### src/rtl/busio_arbiter_pkg.sv
// Shared definitions for the instruction-fetch / load-store bus arbiter.
// Holds the grant-state encoding and the default bus widths.
package busio_arbiter_pkg;

  localparam int DEFAULT_ADDR_WIDTH      = 32;
  localparam int DEFAULT_DATA_WIDTH      = 32;
  localparam int DEFAULT_MAX_DATA_STREAK = 4;

  typedef enum logic [1:0] {
    ST_IDLE  = 2'd0,
    ST_FETCH = 2'd1,
    ST_DATA  = 2'd2,
    ST_DRAIN = 2'd3
  } arb_state_e;

endpackage

### src/rtl/busio_arbiter_if.sv
// Requester and memory-bus signal bundle around busio_arbiter.
// master = arbiter view, slave = requesters plus bus slave view.
interface busio_arbiter_if
  import busio_arbiter_pkg::*;
#(
  parameter int ADDR_WIDTH = DEFAULT_ADDR_WIDTH,
  parameter int DATA_WIDTH = DEFAULT_DATA_WIDTH
);
  localparam int STRB_WIDTH = DATA_WIDTH / 8;

  // instruction fetch side
  logic                  fetch_request;
  logic [ADDR_WIDTH-1:0] fetch_address;
  logic                  fetch_abort;
  logic                  fetch_ready;
  logic [DATA_WIDTH-1:0] fetch_data;

  // load/store side
  logic                  mem_request;
  logic                  mem_write;
  logic [ADDR_WIDTH-1:0] mem_address;
  logic [DATA_WIDTH-1:0] mem_wdata;
  logic [STRB_WIDTH-1:0] mem_strobe;
  logic                  mem_ready;
  logic [DATA_WIDTH-1:0] mem_rdata;

  // external memory bus
  logic                  bus_valid;
  logic                  bus_write;
  logic [ADDR_WIDTH-1:0] bus_address;
  logic [DATA_WIDTH-1:0] bus_wdata;
  logic [STRB_WIDTH-1:0] bus_strobe;
  logic                  bus_ready;
  logic [DATA_WIDTH-1:0] bus_rdata;

  modport master (
    input  fetch_request, fetch_address, fetch_abort,
    output fetch_ready, fetch_data,
    input  mem_request, mem_write, mem_address, mem_wdata, mem_strobe,
    output mem_ready, mem_rdata,
    output bus_valid, bus_write, bus_address, bus_wdata, bus_strobe,
    input  bus_ready, bus_rdata
  );

  modport slave (
    output fetch_request, fetch_address, fetch_abort,
    input  fetch_ready, fetch_data,
    output mem_request, mem_write, mem_address, mem_wdata, mem_strobe,
    input  mem_ready, mem_rdata,
    input  bus_valid, bus_write, bus_address, bus_wdata, bus_strobe,
    output bus_ready, bus_rdata
  );

endinterface

### src/rtl/busio_arbiter.sv
// Shares one external memory bus between instruction fetch and load/store.
// Data side has priority, bounded by a fetch anti-starvation streak counter.
module busio_arbiter
  import busio_arbiter_pkg::*;
#(
  parameter int ADDR_WIDTH      = DEFAULT_ADDR_WIDTH,
  parameter int DATA_WIDTH      = DEFAULT_DATA_WIDTH,
  parameter int MAX_DATA_STREAK = DEFAULT_MAX_DATA_STREAK
) (
  input  logic            clk,
  input  logic            reset,
  busio_arbiter_if.master io
);

  localparam int STRB_WIDTH   = DATA_WIDTH / 8;
  localparam int STREAK_WIDTH = $clog2(MAX_DATA_STREAK + 1);
  localparam logic [STREAK_WIDTH-1:0] STREAK_MAX = STREAK_WIDTH'(MAX_DATA_STREAK);

  arb_state_e            state_q, state_d;
  logic [STREAK_WIDTH-1:0] streak_q, streak_d;
  logic                  write_q, write_d;
  logic [ADDR_WIDTH-1:0] addr_q, addr_d;
  logic [DATA_WIDTH-1:0] wdata_q, wdata_d;
  logic [STRB_WIDTH-1:0] strobe_q, strobe_d;
  logic                  fetch_ready_q, fetch_ready_d;
  logic                  mem_ready_q, mem_ready_d;
  logic [DATA_WIDTH-1:0] fetch_data_q, fetch_data_d;
  logic [DATA_WIDTH-1:0] mem_rdata_q, mem_rdata_d;
  logic                  fetch_starved;

  always_comb begin
    // NOTE: every signal gets its hold/idle value first so no path through
    // the case statement leaves one unassigned, which would infer a latch.
    state_d       = state_q;
    streak_d      = streak_q;
    write_d       = write_q;
    addr_d        = addr_q;
    wdata_d       = wdata_q;
    strobe_d      = strobe_q;
    fetch_ready_d = 1'b0;
    mem_ready_d   = 1'b0;
    fetch_data_d  = fetch_data_q;
    mem_rdata_d   = mem_rdata_q;

    fetch_starved = io.fetch_request && (streak_q == STREAK_MAX);

    case (state_q)
      ST_IDLE: begin
        if (!io.fetch_request) streak_d = '0;
        if (io.mem_request && !fetch_starved) begin
          state_d  = ST_DATA;
          write_d  = io.mem_write;
          addr_d   = io.mem_address;
          wdata_d  = io.mem_wdata;
          strobe_d = io.mem_strobe;
          // only grants taken while a fetch is waiting count toward starvation
          if (io.fetch_request && (streak_q != STREAK_MAX)) streak_d = streak_q + 1'b1;
        end else if (io.fetch_request && !io.fetch_abort) begin
          state_d  = ST_FETCH;
          write_d  = 1'b0;
          addr_d   = io.fetch_address;
          wdata_d  = '0;
          strobe_d = '1;
          streak_d = '0;
        end
      end

      ST_FETCH: begin
        if (io.bus_ready) begin
          state_d = ST_IDLE;
          if (!io.fetch_abort) begin
            fetch_ready_d = 1'b1;
            fetch_data_d  = io.bus_rdata;
          end
        end else if (io.fetch_abort) begin
          // the slave already saw the beat; finish it silently
          state_d = ST_DRAIN;
        end
      end

      ST_DATA: begin
        if (io.bus_ready) begin
          state_d     = ST_IDLE;
          mem_ready_d = 1'b1;
          mem_rdata_d = io.bus_rdata;
        end
      end

      ST_DRAIN: begin
        if (io.bus_ready) state_d = ST_IDLE;
      end

      default: state_d = ST_IDLE;
    endcase
  end

  // NOTE: sequential state uses non-blocking assignments so every flop
  // samples the pre-edge values regardless of process ordering.
  always_ff @(posedge clk or negedge reset) begin
    if (!reset) begin
      state_q       <= ST_IDLE;
      streak_q      <= '0;
      write_q       <= 1'b0;
      addr_q        <= '0;
      wdata_q       <= '0;
      strobe_q      <= '0;
      fetch_ready_q <= 1'b0;
      mem_ready_q   <= 1'b0;
      fetch_data_q  <= '0;
      mem_rdata_q   <= '0;
    end else begin
      state_q       <= state_d;
      streak_q      <= streak_d;
      write_q       <= write_d;
      addr_q        <= addr_d;
      wdata_q       <= wdata_d;
      strobe_q      <= strobe_d;
      fetch_ready_q <= fetch_ready_d;
      mem_ready_q   <= mem_ready_d;
      fetch_data_q  <= fetch_data_d;
      mem_rdata_q   <= mem_rdata_d;
    end
  end

  // bus_valid decodes straight from the state flop, so async reset drops it at once
  assign io.bus_valid   = (state_q != ST_IDLE);
  assign io.bus_write   = write_q;
  assign io.bus_address = addr_q;
  assign io.bus_wdata   = wdata_q;
  assign io.bus_strobe  = strobe_q;
  assign io.fetch_ready = fetch_ready_q;
  assign io.fetch_data  = fetch_data_q;
  assign io.mem_ready   = mem_ready_q;
  assign io.mem_rdata   = mem_rdata_q;

endmodule
### src/flat_wrapper.sv
// flat-port wrapper written by rule: the top's interface ports become plain ports
module busio_arbiter_flat import busio_arbiter_pkg::*;
#(
  parameter int ADDR_WIDTH      = DEFAULT_ADDR_WIDTH,
  parameter int DATA_WIDTH      = DEFAULT_DATA_WIDTH,
  parameter int MAX_DATA_STREAK = DEFAULT_MAX_DATA_STREAK
)
  (clk, reset, io_fetch_request, io_fetch_address, io_fetch_abort, io_fetch_ready, io_fetch_data, io_mem_request, io_mem_write, io_mem_address, io_mem_wdata, io_mem_strobe, io_mem_ready, io_mem_rdata, io_bus_valid, io_bus_write, io_bus_address, io_bus_wdata, io_bus_strobe, io_bus_ready, io_bus_rdata);
  busio_arbiter_if #(.ADDR_WIDTH(ADDR_WIDTH), .DATA_WIDTH(DATA_WIDTH)) io_i ();
  input  logic clk;
  input  logic reset;
  input wire logic [$bits(io_i.fetch_request)-1:0] io_fetch_request;
  input wire logic [$bits(io_i.fetch_address)-1:0] io_fetch_address;
  input wire logic [$bits(io_i.fetch_abort)-1:0] io_fetch_abort;
  output wire logic [$bits(io_i.fetch_ready)-1:0] io_fetch_ready;
  output wire logic [$bits(io_i.fetch_data)-1:0] io_fetch_data;
  input wire logic [$bits(io_i.mem_request)-1:0] io_mem_request;
  input wire logic [$bits(io_i.mem_write)-1:0] io_mem_write;
  input wire logic [$bits(io_i.mem_address)-1:0] io_mem_address;
  input wire logic [$bits(io_i.mem_wdata)-1:0] io_mem_wdata;
  input wire logic [$bits(io_i.mem_strobe)-1:0] io_mem_strobe;
  output wire logic [$bits(io_i.mem_ready)-1:0] io_mem_ready;
  output wire logic [$bits(io_i.mem_rdata)-1:0] io_mem_rdata;
  output wire logic [$bits(io_i.bus_valid)-1:0] io_bus_valid;
  output wire logic [$bits(io_i.bus_write)-1:0] io_bus_write;
  output wire logic [$bits(io_i.bus_address)-1:0] io_bus_address;
  output wire logic [$bits(io_i.bus_wdata)-1:0] io_bus_wdata;
  output wire logic [$bits(io_i.bus_strobe)-1:0] io_bus_strobe;
  input wire logic [$bits(io_i.bus_ready)-1:0] io_bus_ready;
  input wire logic [$bits(io_i.bus_rdata)-1:0] io_bus_rdata;
  assign io_i.fetch_request = io_fetch_request;
  assign io_i.fetch_address = io_fetch_address;
  assign io_i.fetch_abort = io_fetch_abort;
  assign io_fetch_ready = io_i.fetch_ready;
  assign io_fetch_data = io_i.fetch_data;
  assign io_i.mem_request = io_mem_request;
  assign io_i.mem_write = io_mem_write;
  assign io_i.mem_address = io_mem_address;
  assign io_i.mem_wdata = io_mem_wdata;
  assign io_i.mem_strobe = io_mem_strobe;
  assign io_mem_ready = io_i.mem_ready;
  assign io_mem_rdata = io_i.mem_rdata;
  assign io_bus_valid = io_i.bus_valid;
  assign io_bus_write = io_i.bus_write;
  assign io_bus_address = io_i.bus_address;
  assign io_bus_wdata = io_i.bus_wdata;
  assign io_bus_strobe = io_i.bus_strobe;
  assign io_i.bus_ready = io_bus_ready;
  assign io_i.bus_rdata = io_bus_rdata;
  busio_arbiter #(.ADDR_WIDTH(ADDR_WIDTH), .DATA_WIDTH(DATA_WIDTH), .MAX_DATA_STREAK(MAX_DATA_STREAK)) u_core (.clk(clk), .reset(reset), .io(io_i));
endmodule
### config.mk
export PLATFORM = ihp-sg13g2
export DESIGN_NAME = busio_arbiter_flat
export DESIGN_NICKNAME = d
export VERILOG_FILES = /design/src/rtl/busio_arbiter_pkg.sv /design/src/rtl/busio_arbiter_if.sv /design/src/rtl/busio_arbiter.sv /design/src/flat_wrapper.sv
export SDC_FILE = /design/constraint.sdc
export NUM_CORES = 1
export LEC_CHECK = 0
export BUFFER_PORTS_ARGS = -buffer_cell sg13g2_buf_1
export CAP_MARGIN = 15
export CORE_MARGIN = 20
export CORE_UTILIZATION = 40
export CTS_BUF_LIST = sg13g2_buf_4 sg13g2_buf_8
export CTS_CLUSTER_DIAMETER = 100
export DETAILED_ROUTE_END_ITERATION = 7
export GPL_ROUTABILITY_DRIVEN = 1
export PLACE_DENSITY = 0.78
export SYNTH_ARGS = -nofsm -noshare
export SYNTH_HDL_FRONTEND = slang
export SYNTH_SLANG_ARGS = --single-unit
### constraint.sdc
create_clock -name clk -period 1 [get_ports clk]
set_input_delay 0.05 -clock clk [delete_from_list [all_inputs] [get_ports clk]]
set_output_delay 0.05 -clock clk [all_outputs]
set_load 0.02 [all_outputs]
==> summary.md, run 1 <==
| Metric | Value |
|---|---|
| Status | complete, but fails checks |
| Violated checks | fanout limit, setup timing |
| R2R depth | 7 |
| Hold Crit Class | in -> reg |
| Hold Path Cell Cnt | 4 |
| Reg2Reg Capture Point | u_core.io.bus_address[14] |
| Largest net degree at the start of global routing | 17 |
| Max-fanout violation count | 1 |
| Filler cells | 1152 |
| CP Launch Type | register |
| Area leader, netlist | dfrbpq_1 |
| RSZ-0062 raised after global routing | yes |
| Drt total wl | 38600 µm |
| Core Util, Final | 67.8% |
| Post-DP HPWL | 23300 µm |
| Total track usage | 11.4% |
| Share of cells above drive strength 1 | 16.8% |
| RR Startpoint | u_core.state_q[0] |
| Register-to-register setup slack | -0.04 ns |
| CP top delay family | simple AND/OR/NAND/NOR gates |
| Placer Congestion | 0.633 |
| Tapcell Cnt | 0 |
| # port buffers | 274 |
| Synth Net Count | 695 |
| Via density | 5.97 |
| Seq cells post-synth | 140 |
| Syn-to-layout area delta | 63.6% |
| Mean Syn Cell Area | 20.4 µm² |
| Yosys warning count | 1 |
| Yosys cell types | 27 |
| Metal3 wire length | 16800 µm |
| Wire length per cell | 34.7 µm |
| Starting Density | 41.5% |
| Post-layout min period | 1.04 ns |
| Metal2 wire length | 19000 µm |
| Worst Path Arrival | 1.20 ns |
| Max_cap viols | 0 |
| Start point of the worst hold path | io_fetch_request |
| Final Cycle Share | 104% |
| Die Ht | 208 µm |
| Die area | 0.0434 mm² |
| Min Hold Slack | 0.0553 ns |
| Cell Area, Synth | 0.0113 mm² |
| PwrDens | 1270 mW/mm² |
| Initial DRT Pass Iterations | 5 |
| CTS root buffer | buf_8 |
| Final Net Count | 1242 |
| Max Fclk | 959 MHz |
| Crit path cell chain | nor2_2 -> nand3b_1 -> buf_4 -> buf_8 -> buf_16 -> nor2_2 -> a221oi_1 |
| Cells after Synth | 556 |
| Non-Filler Instances | 1113 |
| Post-synth top cells | dfrbpq_1 (140), mux2_1 (68), nand2_1 (66) |
| Most common cell in the netlist | dfrbpq_1 |
| Maximum vdd drop | 17.8 mV |
| Clock Tree Buf Depth | 3 |
| Min-Delay Endpoint | u_core.streak_q[2] |
| Die span in x | 208 µm |
| Bufs and invs on worst path | 3 |
| Register area share after synthesis | 60.6% |
| Max-slew violations | 0 |
| CP Class | reg -> reg |
| Post-Place Cells | 891 |
| Cell Rows | 43 |
| Total gr overflow | 0 |
| Clock transition at path regs | 0.03 ns |
| Area share of the largest cell type after synthesis | 60.6% |
| CTS HTree Levels | 5 |
| Skew-Pair Late Insertion Delay | 0.31 ns |
| Initial antenna violation count | 0 |
| Global-route wire length before repair | 53900 µm |
| Top post-synthesis cells by area | dfrbpq_1 (61%), mux2_1 (11%), nand2_1 (4.2%) |
| Core area | 0.0273 mm² |
| Antenna Nets Post-Route | 0 |
| Crit end category | register |
| First DRT Iteration DRCs | 488 |
| Setup violators final | 23 |
| Remaining DRCs | 0 |
| Worst EP required | 1.16 ns |
| CP max FO | 8 |
| Vias in the first global route | 6759 |
| Crit path top cell by count | nor2_2 |
| Ports | 275 |
| CTS Buf Count | 49 |
| CTS tree | done |
| Ant. Diodes | 0 |
| CP max stage cell | dfrbpq_2 |
| Total chip power | 23.5 mW |
| Tightest Pin Transition | 0.259 ns |
| Post-Route Skew | 0.0151 ns |
| Hold Vio Cnt, Final | 0 |
| Vias | 6640 |
| Clk sink count | 140 |
| Routed wl Metal4 | 2880 µm |
| Synth Flop Type | dfrbpq_1 |
| Leak pwr | 751 nW |
| PnR worst setup slack | -0.0430 ns |
| Critical path's largest stage delay | 0.19 ns |
| Worst slew margin | 89.7% |
-- how the worst max path moves through the flow --
stage / end / depth (start not counted) / from
final: u_core.io.bus_address[14] / 7 / u_core.state_q[0]
after global routing: u_core.io.bus_wdata[23] / 8 / u_core.state_q[1]
after CTS: u_core.io.bus_wdata[24] / 7 / u_core.state_q[0]
after detailed placement: u_core.io.bus_address[10] / 7 / u_core.state_q[0]
after global placement: u_core.io.bus_address[12] / 6 / u_core.streak_q[2]
after floorplan: u_core.io.bus_wdata[10] / 8 / u_core.streak_q[0]
-- power breakdown --
part           switching, mW  internal [mW]  total [mW]
logic                   3.64           2.95        6.59
registers              0.868           10.6        11.4
clock network           1.90           3.62        5.51
total                   6.40           17.1        23.5
-- repair_timing --
item,4_1_cts,5_1_grt
endpoints found under the setup margin,68,124
setup buffers,9,20
hold buffers,134,0
hold endpoints to repair,134,0
gates resized for setup,41,108
pin swaps,8,46
-- cell families after synthesis --
logic type             count (synthesis)  share of synthesized area (%)
buffers and inverters                 82                           6.92
AOI/OAI and AO/OA                     77                           7.87
and+or+nand+nor                      189                           13.7
muxes                                 68                           10.9
DFF                                  140                           60.6
-- cells in the final DEF, fill, tap and decap left out --
| cell | count |
|---|---|
| a21o_2 | 1 |
| a21oi_1 | 2 |
| a21oi_2 | 2 |
| a221oi_1 | 32 |
| a22oi_1 | 1 |
| buf_1 | 334 |
| buf_16 | 18 |
| buf_2 | 19 |
| buf_4 | 10 |
| buf_8 | 74 |
| dfrbpq_1 | 138 |
| dfrbpq_2 | 2 |
| dlygate4sd3_1 | 134 |
| inv_1 | 48 |
| inv_2 | 1 |
| inv_4 | 1 |
| mux2_1 | 68 |
| nand2_1 | 32 |
| nand2_2 | 35 |
| nand2b_1 | 8 |
| nand3_1 | 39 |
| nand3b_1 | 2 |
| nor2_1 | 14 |
| nor2_2 | 20 |
| nor2b_1 | 2 |
| nor2b_2 | 2 |
| nor3_1 | 33 |
| nor3_2 | 1 |
| nor4_2 | 1 |
| o21ai_1 | 39 |
-- layout make-up --
class	instances	area (µm²)	share of cell area (%)
Clock inverter	12	65.3	0.353
Inverter	38	214	1.16
Multi-Input combinational cell	334	3890	21.0
Timing Repair Buffer	540	6340	34.2
Clock buffer	49	1160	6.24
Sequential cell	140	6860	37.0
-- per-layer routing --
| metal | vias up | global-route usage (%) | share of wire [%] |
|---|---|---|---|
| Metal1 | 3150 | - | - |
| Metal2 | 3140 | 27.8 | 49 |
| Metal3 | 346 | 17.3 | 43 |
| Metal4 | 4 | 1.75 | 7.5 |
| Metal5 | - | 0 | 0.021 |
-- through the flow --
stage / setup slack [ns] / cell area, µm² / setup TNS [ns]
2_1_floorplan: 0.0281 / 11300 / 0
3_3_place_gp: -0.0154 / 13800 / -0.0383
3_5_place_dp: -0.171 / 13800 / -2.56
4_1_cts: -0.0415 / 17600 / -0.920
5_1_grt: -0.0953 / 18500 / -3.09
6_report: -0.0430 / 18500 / -0.356
-- state kept, by name, summed over array words and instances (netlist names) --
register	count
u_core.io.mem_ready	1
u_core.io.bus_address	32
u_core.io.bus_wdata	32
u_core.io.bus_strobe	4
u_core.io.mem_rdata	32
u_core.io.bus_write	1
u_core.state_q	2
u_core.streak_q	3
u_core.io.fetch_data	32
u_core.io.fetch_ready	1
-- worst register-to-register path, stage by stage, from the launching register on --
cell	delay, ns
dfrbpq_2	0.19
nor2_2	0.11
nand3b_1	0.15
buf_4	0.13
buf_8	0.09
buf_16	0.07
nor2_2	0.08
a221oi_1	0.09
(Power assumes the default switching activity.)
==> run 2, diff against run 1 <==
--- a/config.mk
+++ b/config.mk
@@ -5,15 +5,16 @@
 export SDC_FILE = /design/constraint.sdc
 export NUM_CORES = 1
 export LEC_CHECK = 0
-export BUFFER_PORTS_ARGS = -buffer_cell sg13g2_buf_1
+export ABC_AREA = 1
 export CAP_MARGIN = 15
 export CORE_MARGIN = 20
 export CORE_UTILIZATION = 40
 export CTS_BUF_LIST = sg13g2_buf_4 sg13g2_buf_8
 export CTS_CLUSTER_DIAMETER = 100
 export DETAILED_ROUTE_END_ITERATION = 7
+export DONT_BUFFER_PORTS = 1
 export GPL_ROUTABILITY_DRIVEN = 1
-export PLACE_DENSITY = 0.78
+export PLACE_DENSITY = 0.66
 export SYNTH_ARGS = -nofsm -noshare
 export SYNTH_HDL_FRONTEND = slang
 export SYNTH_SLANG_ARGS = --single-unit
==> constraint.sdc (replaced) <==
create_clock -name clk -period 1 [get_ports clk]
set_input_delay 0.05 -clock clk [delete_from_list [all_inputs] [get_ports clk]]
set_output_delay 0.05 -clock clk [all_outputs]
set_load 0.05 [all_outputs]
==> summary.md, run 2 <==
| Metric | Value |
|---|---|
| Max-fanout violation count | 5 (was 1) |
| Post-synth top cells | nand2_1 (190), dfrbpq_1 (140), inv_1 (72), o21ai_1 (72), nand2_2 (62) (was dfrbpq_1 (140), mux2_1 (68), nand2_1 (66)) |
| Post-Layout Inst Area | 0.0177 mm² (was 0.0185 mm²) |
| CP top delay family | simple AND/OR/NAND/NOR gates (unchanged) |
| Synth Flop Type | dfrbpq_1 (unchanged) |
| Max-slew violations | 0 (unchanged) |
| Tightest Pin Transition | 0.770 ns (was 0.259 ns) |
| Post-layout min period | 1.19 ns (was 1.04 ns) |
| Crit end category | register (unchanged) |
| Filler cells | 1271 (was 1152) |
| Vias | 6532 (was 6640) |
| Placer Congestion | 0.606 (was 0.633) |
| Max Fclk | 839 MHz (was 959 MHz) |
| Seq cells post-synth | 140 (unchanged) |
| Final Cycle Share | 119% (was 104%) |
| First DRT Iteration DRCs | 388 (was 488) |
| Hold Crit Class | in -> async (was in -> reg) |
| Cells after Synth | 697 (was 556) |
| Sw power | 10.3 mW (was 6.40 mW) |
| CP Launch Type | register (unchanged) |
| CTS root buffer | buf_8 (unchanged) |
| Worst EP required | 1.18 ns (was 1.16 ns) |
| Cell internal pwr | 18.3 mW (was 17.1 mW) |
| Critical path's largest stage delay | 0.18 ns (was 0.19 ns) |
| Remaining DRCs | 0 (unchanged) |
| Leak pwr | 863 nW (was 751 nW) |
| Reg2Reg Capture Point | u_core.io.bus_address[31] (was u_core.io.bus_address[14]) |
| Reg area | 0.00686 mm² (about the same) |
| Final Net Count | 1235 (was 1242) |
| Global-route wire length before repair | 48900 µm (was 53900 µm) |
| Status | complete, but fails checks (unchanged) |
| Mean Syn Cell Area | 16.8 µm² (was 20.4 µm²) |
| Synth Net Count | 836 (was 695) |
| Min Hold Slack | -0.119 ns (was 0.0553 ns) |
| Yosys warning count | 1 (unchanged) |
| Crit path top cell by count | nand2_1 (was nor2_2) |
| Bufs and invs on worst path | 4 (was 3) |
| Total track usage | 9.78% (was 11.4%) |
| Antenna Nets Post-Route | 0 (unchanged) |
| CTS HTree Levels | 5 (unchanged) |
| Register-to-register setup slack | -0.19 ns (was -0.04 ns) |
| Syn-to-layout area delta | 51.9% (was 63.6%) |
| Commonest non-fill, non-tap cells in the layout | buf_1 (180), nand2_2 (145), dlygate4sd3_1 (140), dfrbpq_1 (137), nand2_1 (107) (was buf_1 (334), dfrbpq_1 (138), dlygate4sd3_1 (134), buf_8 (74), mux2_1 (68)) |
| Area share of the largest cell type after synthesis | 58.7% (was 60.6%) |
| Setup violators final | 98 (was 23) |
| Most common cell in the netlist | nand2_1 (was dfrbpq_1) |
| Area leader, netlist | dfrbpq_1 (unchanged) |
| R2R depth | 10 (was 7) |
| Initial DRT Pass Iterations | 5 (unchanged) |
| Clk sink count | 140 (unchanged) |
| CTS tree | done (unchanged) |
| Clock transition at path regs | 0.03 ns (about the same) |
| Starting Density | 41.2% (was 41.5%) |
| CTS Buf Count | 49 (unchanged) |
| Leading cell type in the layout, fill and taps excluded | buf_1 (unchanged) |
| Sw Ratio | 36.1% (was 27.2%) |
| CP max FO | 8 (unchanged) |
| Routed wl Metal4 | 2600 µm (was 2880 µm) |
| Placed Area | 0.0134 mm² (was 0.0138 mm²) |
| CP max stage cell | dfrbpq_1 (was dfrbpq_2) |
| RSZ-0062 raised after global routing | yes (unchanged) |
| Wire length per cell | 32.0 µm (was 34.7 µm) |
| Cell Area, Synth | 0.0117 mm² (was 0.0113 mm²) |
| Violated checks | hold timing, fanout limit, setup timing (was fanout limit, setup timing) |
| Ports | 275 (unchanged) |
| Clock power share | 19.2% (was 23.4%) |
| Top post-synthesis cells by area | dfrbpq_1 (59%), nand2_1 (12%), nand2_2 (5.8%) (was dfrbpq_1 (61%), mux2_1 (11%), nand2_1 (4.2%)) |
| Register area share after synthesis | 58.7% (was 60.6%) |
| Hold Vio Cnt, Final | 92 (was 0) |
| Area taken by multi-input logic gates | 0.00404 mm² (was 0.00389 mm²) |
| Worst slew margin | 69.3% (was 89.7%) |
| Share of cells above drive strength 1 | 24.8% (was 16.8%) |
| PwrDens | 1610 mW/mm² (was 1270 mW/mm²) |
| Initial antenna violation count | 0 (unchanged) |
| Max_cap viols | 0 (unchanged) |
| # port buffers | 0 (was 274) |
| Metal2 wire length | 17600 µm (was 19000 µm) |
| Die span in x | 211 µm (was 208 µm) |
| Die area | 0.0445 mm² (was 0.0434 mm²) |
| Largest net degree at the start of global routing | 141 (was 17) |
| Worst Path Arrival | 1.37 ns (was 1.20 ns) |
| Crit path cell chain | nor2_2 -> nand3_1 -> buf_1 -> buf_2 -> buf_8 -> buf_8 -> nand3_1 -> nand2_1 -> nand2_1 -> nand2_1 (was nor2_2 -> nand3b_1 -> buf_4 -> buf_8 -> buf_16 -> nor2_2 -> a221oi_1) |
| Post-Route Skew | 0.00887 ns (was 0.0151 ns) |
| PnR worst setup slack | -0.191 ns (was -0.0430 ns) |
| Die Ht | 211 µm (was 208 µm) |
| Maximum vdd drop | 23.2 mV (was 17.8 mV) |
| CP Class | reg -> reg (unchanged) |
| Tapcell Cnt | 0 (unchanged) |
| Reg power frac | 42.4% (was 48.6%) |
| Cell Rows | 44 (was 43) |
| Via density | 5.90 (was 5.97) |
| Skew-Pair Late Insertion Delay | 0.30 ns (was 0.31 ns) |
| Total gr overflow | 0 (unchanged) |
| Vias in the first global route | 6416 (was 6759) |
| Combinational power share | 38.5% (was 28.0%) |
| Clock Tree Buf Depth | 3 (unchanged) |
| Drt total wl | 35500 µm (was 38600 µm) |
| Post-DP HPWL | 20600 µm (was 23300 µm) |
| Yosys cell types | 22 (was 27) |
| Ant. Diodes | 0 (unchanged) |
| Metal3 wire length | 15200 µm (was 16800 µm) |
| RR Startpoint | u_core.streak_q[1] (was u_core.state_q[0]) |
| Core area | 0.0283 mm² (was 0.0273 mm²) |
[run 2: changes by cell type after synthesis, sizes merged, moves of 3 or more]
cell | previous run | this run
a21oi | 4 | 34
a221oi | 32 | 0
nand4 | 0 | 3
nor3 | 34 | 2
nand2 | 67 | 252
mux2 | 68 | 0
buf | 44 | 41
o21ai | 39 | 72
inv | 38 | 75
nand2b | 8 | 0
[run 2: cells by family (layout without fill, tap and decap cells)]
group / after synthesis / count (layout) / share of synthesized area, %
AND/OR/NAND/NOR: 335 / 335 / 23.6
flip-flops: 140 / 140 / 58.7
buffers and inverters: 116 / 526 / 9.46
AO/OA/AOI/OAI: 106 / 106 / 8.23
[run 2: worst max path at each step]
stage,from,to,slack [ns],cells past startpoint
after floorplan,u_core.state_q[0],u_core.io.bus_strobe[0],-0.09,10
after global placement,u_core.state_q[0],u_core.io.bus_address[31],-0.04,9
after detailed placement,u_core.streak_q[1],u_core.io.bus_address[31],-0.09,9
after CTS,u_core.streak_q[0],u_core.io.bus_wdata[26],-0.08,8
after global routing,u_core.streak_q[1],u_core.io.bus_address[31],-0.24,10
final,u_core.streak_q[1],u_core.io.bus_address[31],-0.19,10
[run 2: cell type report]
type | instances | area share (%)
repair buffers | 389 | 29.1
multi-input cells | 441 | 22.7
clock inverters | 13 | 0.399
inverters | 75 | 2.53
flip-flops and latches | 140 | 38.7
clock buffers | 49 | 6.51
[run 2: what timing repair did]
item,in CTS,in global routing
hold buffers,133,8
setup endpoints to repair,102,90
resized for setup,68,76
setup buffers,4,13
endpoints found under the hold margin,208,78
pin swaps,5,30
[run 2: routing by layer]
metal | vias to the layer above | part of all wire (%) | track usage (%)
Metal5 | - | 0.11 | 0
Metal1 | 3110 | - | -
Metal4 | 10 | 7.3 | 0.853
Metal2 | 3081 | 50 | 24.3
Metal3 | 331 | 43 | 15.1
[run 2: stage by stage]
| step | setup TNS, ns | utilization, % | std cells | total power, mW | setup slack [ns] |
|---|---|---|---|---|---|
| after floorplan | -3.62 | - | 697 | 19.1 | -0.0881 |
| after global placement | -0.741 | 47.1 | 889 | 21.7 | -0.0357 |
| after detailed placement | -3.89 | 47.1 | 889 | 21.9 | -0.0889 |
| after CTS | -1.89 | 60.3 | 1088 | 28.0 | -0.0805 |
| after global routing | -13.77 | 62.6 | 1107 | 29.7 | -0.239 |
| final | -6.76 | 62.6 | 1107 | 28.6 | -0.191 |
[run 2: power by group through the flow]
stage          clock network [mW]  registers, mW  logic [mW]
2_1_floorplan                   0           16.1        2.98
3_3_place_gp                    0           12.0        9.70
3_5_place_dp                    0           12.1        9.81
4_1_cts                      5.52           12.1        10.4
5_1_grt                      5.78           12.3        11.6
6_report                     5.48           12.1        11.0
==> run 3, diff against run 2 <==
--- a/config.mk
+++ b/config.mk
@@ -5,7 +5,7 @@
 export SDC_FILE = /design/constraint.sdc
 export NUM_CORES = 1
 export LEC_CHECK = 0
-export ABC_AREA = 1
+export ABC_AREA = 0
 export CAP_MARGIN = 15
 export CORE_MARGIN = 20
 export CORE_UTILIZATION = 40
==> summary.md, run 3 (same netlist as run 1, synthesis figures left out) <==
| Metric | Value |
|---|---|
| PwrDens | 1480 mW/mm² (was 1610 mW/mm²) |
| Leading cell type in the layout, fill and taps excluded | buf_1 (unchanged) |
| Leak pwr | 830 nW (was 863 nW) |
| Post-Route Skew | 0.00750 ns (was 0.00887 ns) |
| Hold Vio Cnt, Final | 84 (was 92) |
| Vias | 6104 (was 6532) |
| Remaining DRCs | 0 (unchanged) |
| Die area | 0.0434 mm² (was 0.0445 mm²) |
| Post-Layout Inst Area | 0.0171 mm² (was 0.0177 mm²) |
| Max-slew violations | 0 (unchanged) |
| RR Startpoint | u_core.streak_q[2] (was u_core.streak_q[1]) |
| CTS tree | done (unchanged) |
| Clock transition at path regs | 0.03 ns (about the same) |
| Hold Crit Class | in -> async (unchanged) |
| Final Net Count | 1077 (was 1235) |
| First DRT Iteration DRCs | 466 (was 388) |
| Tightest Pin Transition | 0.784 ns (was 0.770 ns) |
| Post-DP HPWL | 21900 µm (was 20600 µm) |
| Via density | 6.44 (was 5.90) |
| Reg2Reg Capture Point | u_core.io.bus_address[3] (was u_core.io.bus_address[31]) |
| Ports | 275 (unchanged) |
| Worst EP required | 1.14 ns (was 1.18 ns) |
| Cell Rows | 43 (was 44) |
| Wire length per cell | 36.2 µm (was 32.0 µm) |
| Starting Density | 41.5% (was 41.2%) |
| Final Cycle Share | 107% (was 119%) |
| CTS HTree Levels | 5 (unchanged) |
| Tapcell Cnt | 0 (unchanged) |
| CTS root buffer | buf_8 (unchanged) |
| R2R depth | 6 (was 10) |
| Skew-Pair Late Insertion Delay | 0.30 ns (about the same) |
| Post-layout min period | 1.07 ns (was 1.19 ns) |
| Placer Congestion | 0.597 (was 0.606) |
| Global-route wire length before repair | 47400 µm (was 48900 µm) |
| Initial DRT Pass Iterations | 5 (unchanged) |
| Clock Tree Buf Depth | 3 (unchanged) |
| RSZ-0062 raised after global routing | yes (unchanged) |
| CP Launch Type | register (unchanged) |
| Core area | 0.0273 mm² (was 0.0283 mm²) |
| Placed Area | 0.0127 mm² (was 0.0134 mm²) |
| CP Class | reg -> reg (unchanged) |
| Setup violators final | 38 (was 98) |
| Worst Path Arrival | 1.21 ns (was 1.37 ns) |
| Register-to-register setup slack | -0.07 ns (was -0.19 ns) |
| Worst slew margin | 68.7% (was 69.3%) |
| Maximum vdd drop | 28.4 mV (was 23.2 mV) |
| Min Hold Slack | -0.0986 ns (was -0.119 ns) |
| Commonest non-fill, non-tap cells in the layout | buf_1 (157), dlygate4sd3_1 (144), dfrbpq_1 (140), buf_8 (78), mux2_1 (68) (was buf_1 (180), nand2_2 (145), dlygate4sd3_1 (140), dfrbpq_1 (137), nand2_1 (107)) |
| Syn-to-layout area delta | 50.8% (was 51.9%) |
| Die span in x | 208 µm (was 211 µm) |
| Clk sink count | 140 (unchanged) |
| Drt total wl | 34300 µm (was 35500 µm) |
| PnR worst setup slack | -0.0724 ns (was -0.191 ns) |
| Die Ht | 208 µm (was 211 µm) |
| Violated checks | hold timing, fanout limit, setup timing (unchanged) |
| Max-fanout violation count | 2 (was 5) |
| Max Fclk | 932 MHz (was 839 MHz) |
| CTS Buf Count | 49 (unchanged) |
| Total chip power | 25.2 mW (was 28.6 mW) |
| # port buffers | 0 (unchanged) |
| Antenna Nets Post-Route | 0 (unchanged) |
| Ant. Diodes | 0 (unchanged) |
| Status | complete, but fails checks (unchanged) |
| Core Util, Final | 62.5% (was 62.6%) |
| Total track usage | 9.80% (was 9.78%) |
| Initial antenna violation count | 0 (unchanged) |
| Share of cells above drive strength 1 | 15.2% (was 24.8%) |
| Max_cap viols | 0 (unchanged) |
| Vias in the first global route | 6046 (was 6416) |
| Total gr overflow | 0 (unchanged) |
| Largest net degree at the start of global routing | 127 (was 141) |
| CP max FO | 5 (was 8) |
| Crit end category | register (unchanged) |
## run 3: worst max-delay path, stage by stage, from the launching register on
cell      delay (ns)
dfrbpq_1        0.17
nor2b_2         0.09
a21oi_2         0.14
a21oi_2         0.14
buf_8           0.12
buf_16          0.07
a221oi_1        0.18
## run 3: stage by stage
| step | hold WS (ns) | std cells | setup WS, ns | TNS, ns |
|---|---|---|---|---|
| after global placement | 0.143 | 727 | -0.0351 | -0.422 |
| final | -0.0986 | 948 | -0.0724 | -0.577 |
| after detailed placement | 0.138 | 727 | -0.0787 | -1.32 |
| after CTS | -0.125 | 932 | -0.0243 | -0.0356 |
| after global routing | -0.00657 | 948 | -0.117 | -6.23 |
| after floorplan | 0.132 | 556 | 0.0281 | 0 |
## run 3: worst max-delay path by stage
stage                       start                         to  slack (ns)  cells past startpoint
2_1_floorplan  u_core.streak_q[0]    u_core.io.bus_wdata[10]        0.03                      8
3_3_place_gp    u_core.state_q[1]     u_core.io.bus_wdata[1]       -0.04                      7
3_5_place_dp    u_core.state_q[1]  u_core.io.bus_address[21]       -0.08                      7
4_1_cts        u_core.streak_q[2]  u_core.io.bus_address[21]       -0.02                      6
5_1_grt        u_core.streak_q[2]   u_core.io.bus_address[3]       -0.12                      6
6_report       u_core.streak_q[2]   u_core.io.bus_address[3]       -0.07                      6
## run 3: cell type report
| cell class | instances | area [µm²] |
|---|---|---|
| sequential | 140 | 6860 |
| clock inverter | 12 | 65.3 |
| clock buffer | 49 | 1160 |
| inverter | 38 | 214 |
| multi-input combinational | 334 | 3730 |
| fill | 1197 | 10200 |
| timing repair buffer | 375 | 5040 |
## run 3: layer usage
| metal | wire [µm] | share of wire, % | global-route usage [%] |
|---|---|---|---|
| Metal2 | 17200 | 50 | 24.4 |
| Metal3 | 14700 | 43 | 15.0 |
| Metal4 | 2380 | 6.9 | 0.837 |
| Metal5 | 21 | 0.061 | 0 |
## run 3: repair_timing
item / 4_1_cts / 5_1_grt
pin swaps: 6 / 33
setup buffers: 6 / 9
endpoints found under the setup margin: 43 / 121
endpoints found under the hold margin: 153 / 7
hold buffers: 138 / 6
gates resized for setup: 19 / 69
## run 3: where the power goes
part,internal (mW),total (mW),switching [mW]
registers,10.5,11.3,0.793
clock network,3.62,5.47,1.85
logic,2.65,8.39,5.74
